## src/rtl/key_pkg.sv

```systemverilog
// Shared definitions for the key waveform generator and its debounce partner.
package key_pkg;

  // FSM state encoding (legacy-compatible constants)
  localparam logic [1:0] ST_IDLE   = 2'd0;
  localparam logic [1:0] ST_BOUNCE = 2'd1;
  localparam logic [1:0] ST_SETTLE = 2'd2;
  localparam logic [1:0] ST_DONE   = 2'd3;

  // Released key reads high
  localparam logic KEY_IDLE_LEVEL = 1'b1;

  // 20 ms at 50 MHz; also the debounce filter's stable threshold
  localparam int KEY_HOLD_20MS = 1000000;

  // Galois taps for x^16+x^14+x^13+x^11+1 (right-shifting form)
  localparam logic [15:0] LFSR_TAPS = 16'hB400;
  localparam logic [15:0] LFSR_SEED_DEFAULT = 16'hACE1;

  // One Galois step: shift right, fold the tap mask in when a 1 falls out
  function automatic logic [15:0] lfsr16_next(input logic [15:0] cur);
    lfsr16_next = (cur >> 1) ^ (cur[0] ? LFSR_TAPS : 16'h0000);
  endfunction

endpackage

```

## src/rtl/key_lfsr16.sv

```systemverilog
// 16-bit Galois LFSR that steps only when asked, so a stimulus
// sequence depends on the seed and the order of requests, not on time.
module key_lfsr16
  import key_pkg::*;
#(
  parameter logic [15:0] SEED = LFSR_SEED_DEFAULT
) (
  input  logic        Clk,
  input  logic        Reset,
  input  logic        Adv,
  output logic [15:0] q
);

  logic [15:0] state_q;

  // Reseed on reset, advance one step per Adv
  always_ff @(posedge Clk or posedge Reset) begin
    if (Reset) begin
      state_q <= SEED;
    end else if (Adv) begin
      state_q <= lfsr16_next(state_q);
    end
  end

  assign q = state_q;

endmodule

```

## src/rtl/key_bounce_gen.sv

```systemverilog
// Mechanical key waveform generator: turns press/release commands into a
// line that bounces a pseudo-random number of times, then holds steady.
//
//   state  | meaning
//   IDLE   | ready for a command, Key steady
//   BOUNCE | bounce edges remain; seg_cnt times the gap to the next edge
//   SETTLE | Key at target, hold_cnt counts the stable period
//   DONE   | single cycle carrying Done_Pulse
module key_bounce_gen
  import key_pkg::*;
#(
  parameter int          BOUNCE_CNT  = 4,
  parameter int          SEG_W       = 4,
  parameter int          HOLD_CYCLES = KEY_HOLD_20MS,
  parameter logic [15:0] LFSR_SEED   = LFSR_SEED_DEFAULT
) (
  input  logic Clk,
  input  logic Reset,
  input  logic Cmd_Valid,
  input  logic Cmd_Press,
  output logic Cmd_Ready,
  output logic Key,
  output logic Busy,
  output logic Done_Pulse
);

  // Degenerate parameters (no bounce, one-cycle hold) still need 1-bit counters
  localparam int EDGE_W = (BOUNCE_CNT > 0) ? $clog2(2 * BOUNCE_CNT + 1) : 1;
  localparam int HOLD_W = (HOLD_CYCLES > 1) ? $clog2(HOLD_CYCLES) : 1;
  localparam int SEGC_W = SEG_W + 1;

  localparam logic [EDGE_W-1:0] EDGES_INIT = EDGE_W'(2 * BOUNCE_CNT);
  localparam logic [HOLD_W-1:0] HOLD_LAST  = HOLD_W'(HOLD_CYCLES - 1);

  logic [1:0]        state;
  logic              key_q;
  logic              ready_q;
  logic              busy_q;
  logic              done_q;
  logic [SEGC_W-1:0] seg_cnt;
  logic [EDGE_W-1:0] edges_left;
  logic [HOLD_W-1:0] hold_cnt;

  logic [15:0]       lfsr_q;
  logic              lfsr_adv;
  logic [SEGC_W-1:0] seg_load;
  logic              accept;
  logic              target;
  logic              need_edge;
  logic              seg_hit;
  logic              lfsr_unused;

  key_lfsr16 #(
    .SEED (LFSR_SEED)
  ) u_lfsr (
    .Clk   (Clk),
    .Reset (Reset),
    .Adv   (lfsr_adv),
    .q     (lfsr_q)
  );

  // Only the low SEG_W bits shape the segment length
  assign lfsr_unused = ^(lfsr_q >> SEG_W);

  // Handshake, target level and edge timing decode
  always_comb begin
    accept    = Cmd_Valid && ready_q;
    target    = ~Cmd_Press;
    need_edge = accept && (target != key_q);
    seg_hit   = (state == ST_BOUNCE) && (seg_cnt == SEGC_W'(1));
    seg_load  = SEGC_W'(lfsr_q[SEG_W-1:0]) + SEGC_W'(1);
    // The LFSR steps exactly when a segment length is loaded
    lfsr_adv  = need_edge || seg_hit;
  end

  // Command FSM with segment, edge and hold counters and the Key register
  always_ff @(posedge Clk or posedge Reset) begin
    if (Reset) begin
      state      <= ST_IDLE;
      key_q      <= KEY_IDLE_LEVEL;
      ready_q    <= 1'b1;
      busy_q     <= 1'b0;
      done_q     <= 1'b0;
      seg_cnt    <= '0;
      edges_left <= '0;
      hold_cnt   <= '0;
    end else begin
      done_q <= 1'b0;
      case (state)
        ST_IDLE: begin
          if (accept) begin
            ready_q <= 1'b0;
            busy_q  <= 1'b1;
            if (need_edge) begin
              key_q      <= ~key_q;
              edges_left <= EDGES_INIT;
              seg_cnt    <= seg_load;
              hold_cnt   <= '0;
              state      <= (BOUNCE_CNT == 0) ? ST_SETTLE : ST_BOUNCE;
            end else begin
              // Already at the requested level: report completion only
              state  <= ST_DONE;
              done_q <= 1'b1;
            end
          end
        end

        ST_BOUNCE: begin
          if (seg_hit) begin
            key_q      <= ~key_q;
            edges_left <= edges_left - EDGE_W'(1);
            seg_cnt    <= seg_load;
            if (edges_left == EDGE_W'(1)) begin
              // Odd total edge count leaves Key at the target here
              state    <= ST_SETTLE;
              hold_cnt <= '0;
            end
          end else begin
            seg_cnt <= seg_cnt - SEGC_W'(1);
          end
        end

        ST_SETTLE: begin
          if (hold_cnt == HOLD_LAST) begin
            state  <= ST_DONE;
            done_q <= 1'b1;
          end else begin
            hold_cnt <= hold_cnt + HOLD_W'(1);
          end
        end

        ST_DONE: begin
          state   <= ST_IDLE;
          ready_q <= 1'b1;
          busy_q  <= 1'b0;
        end

        default: begin
          state   <= ST_IDLE;
          ready_q <= 1'b1;
          busy_q  <= 1'b0;
        end
      endcase
    end
  end

  assign Cmd_Ready  = ready_q;
  assign Key        = key_q;
  assign Busy       = busy_q;
  assign Done_Pulse = done_q;

endmodule

```

## config.mk

```make
export PLATFORM = ihp-sg13g2
export DESIGN_NAME = key_bounce_gen
export DESIGN_NICKNAME = d
export VERILOG_FILES = /design/src/rtl/key_pkg.sv /design/src/rtl/key_lfsr16.sv /design/src/rtl/key_bounce_gen.sv
export SDC_FILE = /design/constraint.sdc
export NUM_CORES = 1
export LEC_CHECK = 0
export ABC_AREA = 1
export BUFFER_PORTS_ARGS = -buffer_cell sg13g2_buf_2
export CAP_MARGIN = 20
export CORE_ASPECT_RATIO = 1.25
export CORE_MARGIN = 25
export CORE_UTILIZATION = 55
export CTS_BUF_LIST = sg13g2_buf_2 sg13g2_buf_4 sg13g2_buf_8
export CTS_CLUSTER_DIAMETER = 60
export CTS_CLUSTER_SIZE = 5
export DETAILED_ROUTE_END_ITERATION = 8
export GPL_ROUTABILITY_DRIVEN = 0
export GPL_TIMING_DRIVEN = 0
export PLACE_DENSITY = 0.82
export SYNTH_ARGS = -nofsm -noshare
export SYNTH_HDL_FRONTEND = slang
export SYNTH_HIERARCHICAL = 1
export SYNTH_SLANG_ARGS = --single-unit
```

## constraint.sdc

```tcl
create_clock -name Clk -period 2.7 [get_ports Clk]
set_clock_uncertainty 0.2 [all_clocks]
set_input_delay 0.27 -clock Clk [delete_from_list [all_inputs] [get_ports Clk]]
set_output_delay 0.27 -clock Clk [all_outputs]
set_load 0.005 [all_outputs]
```

# --- After elaboration in Yosys (flattened, before gate mapping) ---
# Cells that the tools add are included.
totals:
  mem_bits_rw: 0
  n_memories: 0
  output_inout_bits: 4
  wordCells: 75
  register_bits: 51
  latchBits: 0
  romBits: 0
  inputBits: 4
op_classes:
  n_bitwise: 3
  n_mux: 33
  shifts: 0
  n_eq_ne: 13
  div_mod_pow: 0
  addsub: 4
  n_mul: 0
  reduce_logical: 13
  order_cmp: 0
ops:
  columns: ["cell", "count"]
  rows:
  - ["20-bit 2-to-1 mux", 5]
  - ["20-bit one-hot mux with 3 select lines", 1]
  - ["20-bit by 1-bit adder with 20-bit output, second input constant", 1]
  - ["20-bit == test, second input constant", 1]
  - ["16-bit 2-to-1 mux", 1]
  - ["15-bit by 16-bit bitwise XOR with 16-bit output", 1]
  - ["5-bit 2-to-1 mux", 3]
  - ["4-bit 2-to-1 mux", 3]
  - ["2-bit 2-to-1 mux", 5]
  - ["2-bit != test, second input constant", 5]
  - ["5-bit one-hot mux with 2 select lines", 1]
  - ["1-bit 2-to-1 mux", 8]
  - ["1-bit one-hot mux with 2 select lines", 4]
  - ["2-bit one-hot mux with 4 select lines", 1]
  - ["4-bit one-hot mux with 2 select lines", 1]
  - ["4-bit AND reduction", 2]
  - ["6-bit AND reduction", 1]
  - ["4-bit by 1-bit adder with 5-bit output, second input constant", 1]
  - ["5-bit by 1-bit == test with 1-bit output, second input constant", 1]
  - ["5-bit by 1-bit subtractor with 5-bit output, second input constant", 1]
  - ["2-bit == test, second input constant", 2]
  - ["4-bit by 1-bit == test with 1-bit output, second input constant", 1]
  - ["2-bit nonzero test", 2]
  - ["4-bit by 1-bit subtractor with 4-bit output, second input constant", 1]
  - ["10 further kinds", 13]

# --- Depth between registers and ports, before layout ---
# Gate-level depths: netlist of run 1.
logic_depth:
  depth_word: 6
  ltp_mapped: 12
  depth_no_buf: 12

# --- Cells and area by module ---
# Netlist of run 1, hierarchy kept.
modules_own_cells:
  columns: ["mod", "area_each_um2", "cells_per_inst", "seq_area_each_um2", "instances"]
  rows:
  - ["key_bounce_gen", 3459.9, 248, 1714.6, 1]
  - ["key_lfsr16", 1295.5, 69, 783.8, 1]

# --- Worst setup path after synthesis of run 1 ---
# Ideal clock, no wire load.
synth_path:
  path_type: "reg2reg"
  start: "register seg_cnt[0]"
  end: "register hold_cnt[9]"
  stages_incl_launch_ff: 13
  slack_ns: 1.253
  synth_period_minus_slack_ns: 1.447
  setup_ns: 0.118
  n_path_buf: 0
  arrival_time_ns: 1.129
  required_time_ns: 2.382
  cell_sequence: "dfrbpq_1 > inv_4 > nor2_2 > nand3_1 > nand2_2 > nand3_1 > nor2_2 > nand2_2 > nor2_2 > nand2_2 > nor2_2 > nor2_1 > nor2b_2"
synth_via:
  elab_chain_len: 4
synth_lines:
  columns: ["item", "line", "text"]
  rows:
  - ["start, declared", "key_bounce_gen.sv:40", "logic [SEGC_W-1:0] seg_cnt;"]
  - ["start signal, assigned", "key_bounce_gen.sv:97", "seg_cnt <= seg_load;"]
  - ["start signal, assigned", "key_bounce_gen.sv:112", "seg_cnt <= seg_load;"]
  - ["start signal, assigned", "key_bounce_gen.sv:119", "seg_cnt <= seg_cnt - SEGC_W'(1);"]
  - ["5-bit by 1-bit == test with 1-bit output", "key_bounce_gen.sv:70", "seg_hit = (state == ST_BOUNCE) && (seg_cnt == SEGC_W'(1));"]
  - ["1-bit logical AND", "key_bounce_gen.sv:70", null]
  - ["2-bit != test (no line)", null, null]
  - ["6-bit AND reduction (no line)", null, null]
  - ["end signal, assigned", "key_bounce_gen.sv:128", "hold_cnt <= hold_cnt + HOLD_W'(1);"]
  - ["end, declared", "key_bounce_gen.sv:42", "logic [HOLD_W-1:0] hold_cnt;"]
# Every way passes these cells.
# A chain may end at the register's enable or synchronous reset.

# --- Final worst setup path of run 1 ---
layout_path:
  start: "register seg_cnt[0]"
  end: "register hold_cnt[3]"
# Same word-level chain as after synthesis.

==> metrics.md, run 1 <==
| Metric | Value |
|---|---|
| Iteration-0 DRC Markers | 145 |
| DRC errors left | 0 |
| Post_cts resized | 0 |
| Slew Limit Fails | 0 |
| Final setup TNS | 0 ns |
| Clk root buf | buf_4 |
| Crit path cell chain | inv_4 -> nor2_2 -> nand3_1 -> nand2_2 -> nand3_1 -> nor2_2 -> nand2_2 -> nor2_2 -> buf_2 -> buf_1 -> nor2_1 -> nor2b_1 |
| Clock transition at path regs | 0.05 ns |
| Antenna violations before repair | 0 |
| Worst path buffer plus inverter count | 3 |
| I/O pins | 8 |
| Finished Layout Cells | 347 |
| Worst r2r src | seg_cnt[0]$_DFFE_PP0P_ |
| Core area | 0.00843 sq mm |
| Mapped Cells | 314 |
| CP Class | reg -> reg |
| Critical Path Most Common Cell | nor2_2 |
| CTS tree | built |
| Power Dens Cells | 254 mW/mm^2 |
| Wirelength per Cell | 20.7 microns |
| Setup bufs post-CTS | 0 |
| Max stage delay on crit path | 0.25 ns |
| R2r endpoint | hold_cnt[3]$_DFFE_PP0P_ |
| Metal2 Wirelength | 3940 microns |
| Maximum VDD drop | 1.59 mV |
| CTS buffer count | 9 |
| Critical path's top delay family | simple AND/OR/NAND/NOR gates |
| Placed cells | 333 |
| Outcome | completed |
| Netlist area before placement | 0.00474 sq mm |
| First-pass GRT wire length | 12400 microns |
| Crit Path Max Fanout | 8 |
| Net count after synthesis | 318 |
| Period minus WS final | 1.90 ns |
| Max_slew headroom | 89.3% |
| DR pass1 iterations | 4 |
| Max-fanout violation count | 0 |
| Placement Cell Area | 0.00489 sq mm |
| Rows | 27 |
| Post-DP HPWL | 5440 microns |
| Static leakage | 234 nW |
| Ant. Diodes | 0 |
| WL Metal3 | 2780 microns |
| Final Setup Violations | 0 |
| Clk sinks | 51 |
| Max stage delay cell, worst path | dfrbpq_1 |
| Top Metal Used | Metal4 |
| Port Buffers | 7 |
| Fraction of layout cells with a size suffix above 1 | 11.8% |
| Critical Path Start Type | flip-flop |
| Overflow after GRT | 0 |
| CP required | 2.62 ns |
| Final Core Density | 59.9% |
| GRT Resource Usage Total | 5.30% |
| Die height | 154 microns |
| Syn_area_per_cell | 15.1 sq um |
| Final hold violation count | 0 |
| Fmax | 526 MHz |
| Via/cell ratio | 5.98 |
| Hold buffer count at CTS | 0 |
| R2R Setup Slk | 0.80 ns |
| CP startpoint | seg_cnt[0]$_DFFE_PP0P_ |
| Antenna Nets Post-Route | 0 |
| Die area | 0.0205 sq mm |
| Clk buf depth | 2 |
| Final WL | 7200 microns |
| Hold WC Path Type | in -> async |
| Area growth, synth to finish | 6.51% |
| Setup crit end kind | flip-flop |
| Final Cycle Share | 70.4% |
| Die Wd | 133 microns |
| Arrival time worst endpoint | 1.82 ns |
| Reg2Reg Depth | 12 |
| Tapcells | 0 |
| Vias in the first global route | 2076 |
| Worst-Margin Slew | 0.268 ns |
| Synth warn | 4 |
| Metal4 Wirelength | 475 microns |
| Clock latency on the worst-skew pair | 0.23 ns |
| H-tree depth | 3 |
| Pin count of the biggest net entering global routing | 9 |
| Via count | 2076 |
| Starting density of the core | 56.2% |
| RSZ-0062 raised after global routing | false |
| Final instance area | 0.00505 sq mm |
| Maxcap violations | 0 |
| Nets | 348 |
## how the worst max path moves through the flow
stage	endpoint	slack (ns)	cells past startpoint
final	hold_cnt[3]$_DFFE_PP0P_	0.80	12
after global routing	hold_cnt[3]$_DFFE_PP0P_	0.65	12
after CTS	u_lfsr/q[12]$_DFFE_PP0P_	0.80	10
after detailed placement	u_lfsr/q[12]$_DFFE_PP0P_	0.81	10
after global placement	edges_left[2]$_DFFE_PP0P_	1.02	12
after floorplan	hold_cnt[9]$_DFFE_PP0P_	1.25	12
## layer usage
layer   vias to the layer above  track usage (%)
Metal3                       70             7.13
Metal2                      903             14.5
Metal5                        -                0
Metal1                     1103                -
Metal4                        0            0.404
## metrics by stage
stage,total power [mW],hold WS (ns),setup slack (ns)
after floorplan,0.997,0.0514,1.25
after global placement,1.00,0.0596,1.02
after detailed placement,1.00,0.0711,0.814
after CTS,1.29,0.0648,0.797
after global routing,1.32,0.0562,0.649
final,1.28,0.0790,0.801
## sequential cells by signal, summed over array words and instances, names as in the netlist
register / cells
edges_left: 4
Key: 1
hold_cnt: 20
seg_cnt: 5
u_lfsr/q: 16
state: 2
Busy: 1
Cmd_Ready: 1
Done_Pulse: 1
## cells in the final DEF (no fill, tap or decap), types with 10 or more instances in the layout
cell type and n:
a21oi_1 26, buf_1 12, dfrbpq_1 51, inv_1 53, nand2_1 44, nand3_1 16, nor2_1 41, nor2_2 10
nor3_1 15, o21ai_1 21
## area by class of cell
type,instances,area (sq um)
flip-flops and latches,51,2500
inverters,49,272
fillers,449,3380
clock buffers,9,131
multi-input cells,210,1850
plain buffers,4,123
repair buffers,19,151
clock inverters,5,27.2
## power breakdown
part / total, mW / switching (mW) / internal [mW]
sequential: 0.976 / 0 / 0.976
clock: 0.293 / 0.164 / 0.128
combinational: 0.0150 / 0.0117 / 0.00325
total: 1.28 / 0.176 / 1.11
Note: power is estimated with default switching activity, not from simulation.
==> run 2: changes to the inputs <==
==> constraint.sdc (replaced) <==
create_clock -name Clk -period 1.83 [get_ports Clk]
set_clock_uncertainty 0.2 [all_clocks]
set_input_delay 0.183 -clock Clk [delete_from_list [all_inputs] [get_ports Clk]]
set_output_delay 0.183 -clock Clk [all_outputs]
set_load 0.005 [all_outputs]
==> run 2 against run 1 <==
  * Final area grew 1.1%
  * Register-to-register slack got worse by 0.69 ns
  * Global-route usage hardly changed
  * Largest power group unchanged
  * Routed wire length increased by 2.3%
  * Hold slack got worse by 0.049 ns
==> metrics.md, run 2 (same netlist as run 1, synthesis figures left out) <==
| Metric | Value |
|---|---|
| Outcome | completed |
| P_sw | 261 uW |
| Register area | 0.00250 sq mm |
| H-tree depth | 3 |
| Pin count of the biggest net entering global routing | 9 |
| Slew Limit Fails | 0 |
| CP Class | reg -> reg |
| Antenna violations before repair | 0 |
| Die Wd | 133 microns |
| Biggest register | hold_cnt |
| Arrival time worst endpoint | 1.64 ns |
| Rows | 27 |
| Core area | 0.00843 sq mm |
| Die height | 154 microns |
| Overflow after GRT | 0 |
| First-pass GRT wire length | 12500 microns |
| Hold WC Path Type | in -> reg |
| DRC errors left | 0 |
| CTS buffer count | 9 |
| GRT Resource Usage Total | 5.33% |
| Fill cells | 444 |
| Clock latency on the worst-skew pair | 0.23 ns |
| Internal power | 1.64 mW |
| Iteration-0 DRC Markers | 174 |
| Multi-input gate area | 0.00185 sq mm |
| Tapcells | 0 |
| Clk sinks | 51 |
| Seq pwr share | 75.9% |
| Clock share of power | 22.8% |
| Crit Path Max Fanout | 8 |
| Via count | 2094 |
| Most frequent cells in the layout | inv_1 (53), dfrbpq_1 (50), nand2_1 (44) |
| WHS | 0.0305 ns |
| Worst-Margin Slew | 0.269 ns |
| Maximum VDD drop | 2.27 mV |
| Die area | 0.0205 sq mm |
| Power share of the combinational group | 1.2% |
| Final instance area | 0.00510 sq mm |
| Clk buf depth | 2 |
| Final Core Density | 60.6% |
| Nets | 352 |
| DP Worst Slack | -0.0561 ns |
| Ant. Diodes | 0 |
| Vias in the first global route | 2089 |
| Max-fanout violation count | 0 |
| Setup WS post-layout | 0.108 ns |
| Maxcap violations | 0 |
| Fraction of layout cells with a size suffix above 1 | 13.4% |
| Period minus WS final | 1.72 ns |
| Final setup TNS | 0 ns |
| Final Cycle Share | 94.1% |
| DR pass1 iterations | 4 |
| Clk root buf | buf_4 |
| I/O pins | 8 |
| Placement Cell Area | 0.00489 sq mm |
| CTS tree | built |
| Static leakage | 232 nW |
| Power Dens Cells | 372 mW/mm^2 |
| Port Buffers | 7 |
| Starting density of the core | 56.2% |
| Final hold violation count | 0 |
| Final WL | 7360 microns |
| Critical Path Start Type | flip-flop |
| Commonest non-fill, non-tap cell in the layout | inv_1 |
| Sw Share | 13.7% |
| CP required | 1.75 ns |
| Fmax | 581 MHz |
| Post-DP HPWL | 5440 microns |
| Final Setup Violations | 0 |
| Antenna Nets Post-Route | 0 |
| Via/cell ratio | 5.97 |
| Max FFs per register | 20 |
| Setup crit end kind | flip-flop |
| Max_slew headroom | 89.3% |
| Area growth, synth to finish | 7.66% |
| Clock transition at path regs | 0.05 ns |
| Wirelength per Cell | 21.0 microns |
-- run 2: cell types whose count changed in the layout (fill, tap and decap cells not counted), sizes merged --
cell and change:
dlygate4sd3 +1, buf +3
-- run 2: power by group through the flow --
stage / registers (mW) / clock network (mW) / logic [mW]
6_report: 1.44 / 0.433 / 0.0235
2_1_floorplan: 1.46 / 0 / 0.0114
3_3_place_gp: 1.46 / 0 / 0.0175
5_1_grt: 1.44 / 0.489 / 0.0265
4_1_cts: 1.44 / 0.444 / 0.0240
3_5_place_dp: 1.46 / 0 / 0.0226
-- run 2: repair_timing --
| item | in CTS | in global routing |
|---|---|---|
| setup endpoints to repair | 15 | 25 |
| resized for setup | 1 | 4 |
| hold buffers | 1 | 0 |
| setup buffers | 1 | 2 |
| hold endpoints to repair | 1 | 0 |
| pin swaps | 0 | 3 |
-- run 2: through the flow --
stage	std cells	total power, mW
4_1_cts	349	1.91
5_1_grt	351	1.95
2_1_floorplan	314	1.47
3_5_place_dp	333	1.48
6_report	351	1.90
3_3_place_gp	321	1.48
-- run 2: area by class of cell --
cell class,count,share of cell area (%)
Buffer,4,2.42
Clock buffer,9,2.56
Timing Repair Buffer,23,3.98
Sequential cell,51,49.0
Multi-Input combinational cell,210,36.2
Clock inverter,5,0.533
Inverter,49,5.33
-- run 2: final timing paths --
path | from | to | slack, ns | depth (start not counted)
worst max register to register | state[0]$_DFFE_PP0P_ | u_lfsr/q[12]$_DFFE_PP0P_ | 0.11 | 10
max in group asynchronous | Reset | hold_cnt[17]$_DFFE_PP0P_ | 0.36 | 6
worst min register to register | u_lfsr/q[5]$_DFFE_PP1P_ | u_lfsr/q[4]$_DFFE_PP0P_ | 0.08 | 1
min in group asynchronous | Reset | u_lfsr/q[9]$_DFFE_PP0P_ | 0.37 | 3
worst max-delay path | state[0]$_DFFE_PP0P_ | u_lfsr/q[12]$_DFFE_PP0P_ | 0.11 | 10
worst min-delay path | Cmd_Press | Done_Pulse$_DFF_PP0_ | 0.03 | 3
-- run 2: routing by layer --
metal,vias up,routed length [microns],track usage [%]
Metal5,-,0,0
Metal4,0,380,0.449
Metal3,67,2800,7.17
Metal2,918,4180,14.6
Metal1,1109,-,-
-- run 2: worst max-delay path, cell delays in order (launching register included) --
cell      delay, ns
dfrbpq_1       0.23
inv_1          0.06
nor2_2         0.13
inv_1          0.11
o21ai_1        0.23
buf_16         0.13
buf_2          0.15
buf_16         0.11
buf_2          0.11
nand3_1        0.10
nand2_1        0.04
==> run 3: changes to the inputs <==
--- a/config.mk
+++ b/config.mk
@@ -8,7 +8,7 @@
 export ABC_AREA = 1
 export BUFFER_PORTS_ARGS = -buffer_cell sg13g2_buf_2
 export CAP_MARGIN = 20
-export CORE_ASPECT_RATIO = 1.25
+export CORE_ASPECT_RATIO = 0.7
 export CORE_MARGIN = 25
 export CORE_UTILIZATION = 55
 export CTS_BUF_LIST = sg13g2_buf_2 sg13g2_buf_4 sg13g2_buf_8
==> run 3 against run 2 <==
  * Final area up 0.50%
  * Critical path depth down 1
  * Via count down 0.91%
  * Final cell count up 1.4%
  * Sequential share of layout area down 0.28 points
  * Combinational power down 6%
  * Total power down 0.10%
  * Critical endpoint is now u_lfsr/q[5]$_DFFE_PP1P_
==> metrics.md, run 3 (same netlist as run 1, synthesis figures left out) <==
| Metric | Value |
|---|---|
| Outcome | completed |
| Crit Path Max Fanout | 8 |
| Arrival time worst endpoint | 1.63 ns |
| CTS buffer count | 9 |
| Final WL | 7090 microns |
| Placement Cell Area | 0.00489 sq mm |
| Core area | 0.00835 sq mm |
| Clock transition at path regs | 0.05 ns |
| DP Worst Slack | -0.00199 ns |
| Final Cycle Share | 93.7% |
| Multi-input gate area | 0.00185 sq mm |
| Register area | 0.00250 sq mm |
| Overflow after GRT | 0 |
| Final hold violation count | 0 |
| Via count | 2075 |
| Die Wd | 161 microns |
| Post-DP HPWL | 5300 microns |
| First-pass GRT wire length | 11900 microns |
| Worst path buffer plus inverter count | 5 |
| Static leakage | 229 nW |
| Crit path cell chain | inv_4 -> nor2_2 -> nand3_1 -> o21ai_1 -> buf_16 -> buf_2 -> buf_8 -> buf_1 -> o21ai_1 |
| Slew Limit Fails | 0 |
| Power Dens Cells | 369 mW/mm^2 |
| Final setup TNS | 0 ns |
| Die height | 128 microns |
| Clk buf depth | 2 |
| Fraction of layout cells with a size suffix above 1 | 12.9% |
| Die area | 0.0205 sq mm |
| Final Core Density | 61.4% |
| Via/cell ratio | 5.83 |
| Critical path's top delay family | buffers and inverters |
| Biggest register | hold_cnt |
| Placed cells | 333 |
| Antenna Nets Post-Route | 0 |
| Total power | 1.89 mW |
| Area growth, synth to finish | 8.19% |
| Tapcells | 0 |
| Max stage delay on crit path | 0.24 ns |
| Maximum VDD drop | 2.79 mV |
| Finished Layout Cells | 356 |
| WHS | 0.0744 ns |
| Clock latency on the worst-skew pair | 0.24 ns |
| GRT Resource Usage Total | 4.98% |
| Clk root buf | buf_4 |
| Wirelength per Cell | 19.9 microns |
| Clk sinks | 51 |
| Critical Path Most Common Cell | o21ai_1 |
| Final Setup Violations | 0 |
| Setup WS post-layout | 0.116 ns |
| Starting density of the core | 56.8% |
| Setup crit end kind | flip-flop |
| CTS tree | built |
| CP required | 1.74 ns |
| Rows | 20 |
| Pin count of the biggest net entering global routing | 9 |
| R2R Setup Slk | 0.12 ns |
| Nets | 357 |
| Fmax | 583 MHz |
| Maxcap violations | 0 |
| Max FFs per register | 20 |
| H-tree depth | 3 |
| Port Buffers | 7 |
| Vias in the first global route | 2114 |
| Max-fanout violation count | 0 |
| Antenna violations before repair | 0 |
| Worst-Margin Slew | 0.272 ns |
| Hold buffer count at CTS | 0 |
| I/O pins | 8 |
| Period minus WS final | 1.71 ns |
| Hold WC Path Type | reg -> reg |
| CP Class | reg -> reg |
| Critical Path Start Type | flip-flop |
| Ant. Diodes | 0 |
| Iteration-0 DRC Markers | 104 |
| DRC errors left | 0 |
| Commonest non-fill, non-tap cell in the layout | inv_1 |
| Most frequent cells in the layout | inv_1 (52), dfrbpq_1 (51), nand2_1 (44) |
| Fill cells | 427 |
| Max stage delay cell, worst path | dfrbpq_1 |
| DR pass1 iterations | 4 |
| Max_slew headroom | 89.2% |
| Final instance area | 0.00513 sq mm |
[run 3: repair_timing]
item | CTS | global route
pin swaps | 0 | 4
gates resized for setup | 1 | 3
setup buffers | 0 | 9
endpoints found under the setup margin | 10 | 24
hold endpoints to repair | 0 | 0
[run 3: cell type report]
cell class              instances  share of cell area [%]
inverters                      49                    5.34
clock buffers                   9                    2.55
multi-input cells             210                    36.0
plain buffers                   4                    2.41
flip-flops and latches         51                    48.7
clock inverters                 5                   0.531
repair buffers                 28                    4.46
[run 3: final timing paths]
path | startpoint | endpoint | cells after the start
max reg2reg | seg_cnt[0]$_DFFE_PP0P_ | u_lfsr/q[5]$_DFFE_PP1P_ | 9
max | seg_cnt[0]$_DFFE_PP0P_ | u_lfsr/q[5]$_DFFE_PP1P_ | 9
max in group asynchronous | Reset | hold_cnt[9]$_DFFE_PP0P_ | 5
min in group asynchronous | Reset | hold_cnt[18]$_DFFE_PP0P_ | 3
min reg2reg | u_lfsr/q[12]$_DFFE_PP0P_ | u_lfsr/q[11]$_DFFE_PP1P_ | 1
min | u_lfsr/q[12]$_DFFE_PP0P_ | u_lfsr/q[11]$_DFFE_PP1P_ | 1
[run 3: power breakdown]
part	internal, mW	switching [mW]	total (mW)
clock network	0.189	0.243	0.432
logic	0.00480	0.0174	0.0222
registers	1.44	0	1.44
total	1.63	0.260	1.89
[run 3: layer usage]
metal	track usage (%)	wire, microns	share of wire [%]	vias to the layer above
Metal4	0	137	1.9	0
Metal3	8.34	3200	45	32
Metal2	12.0	3750	53	921
Metal5	0	0	0	-
Metal1	-	-	-	1122
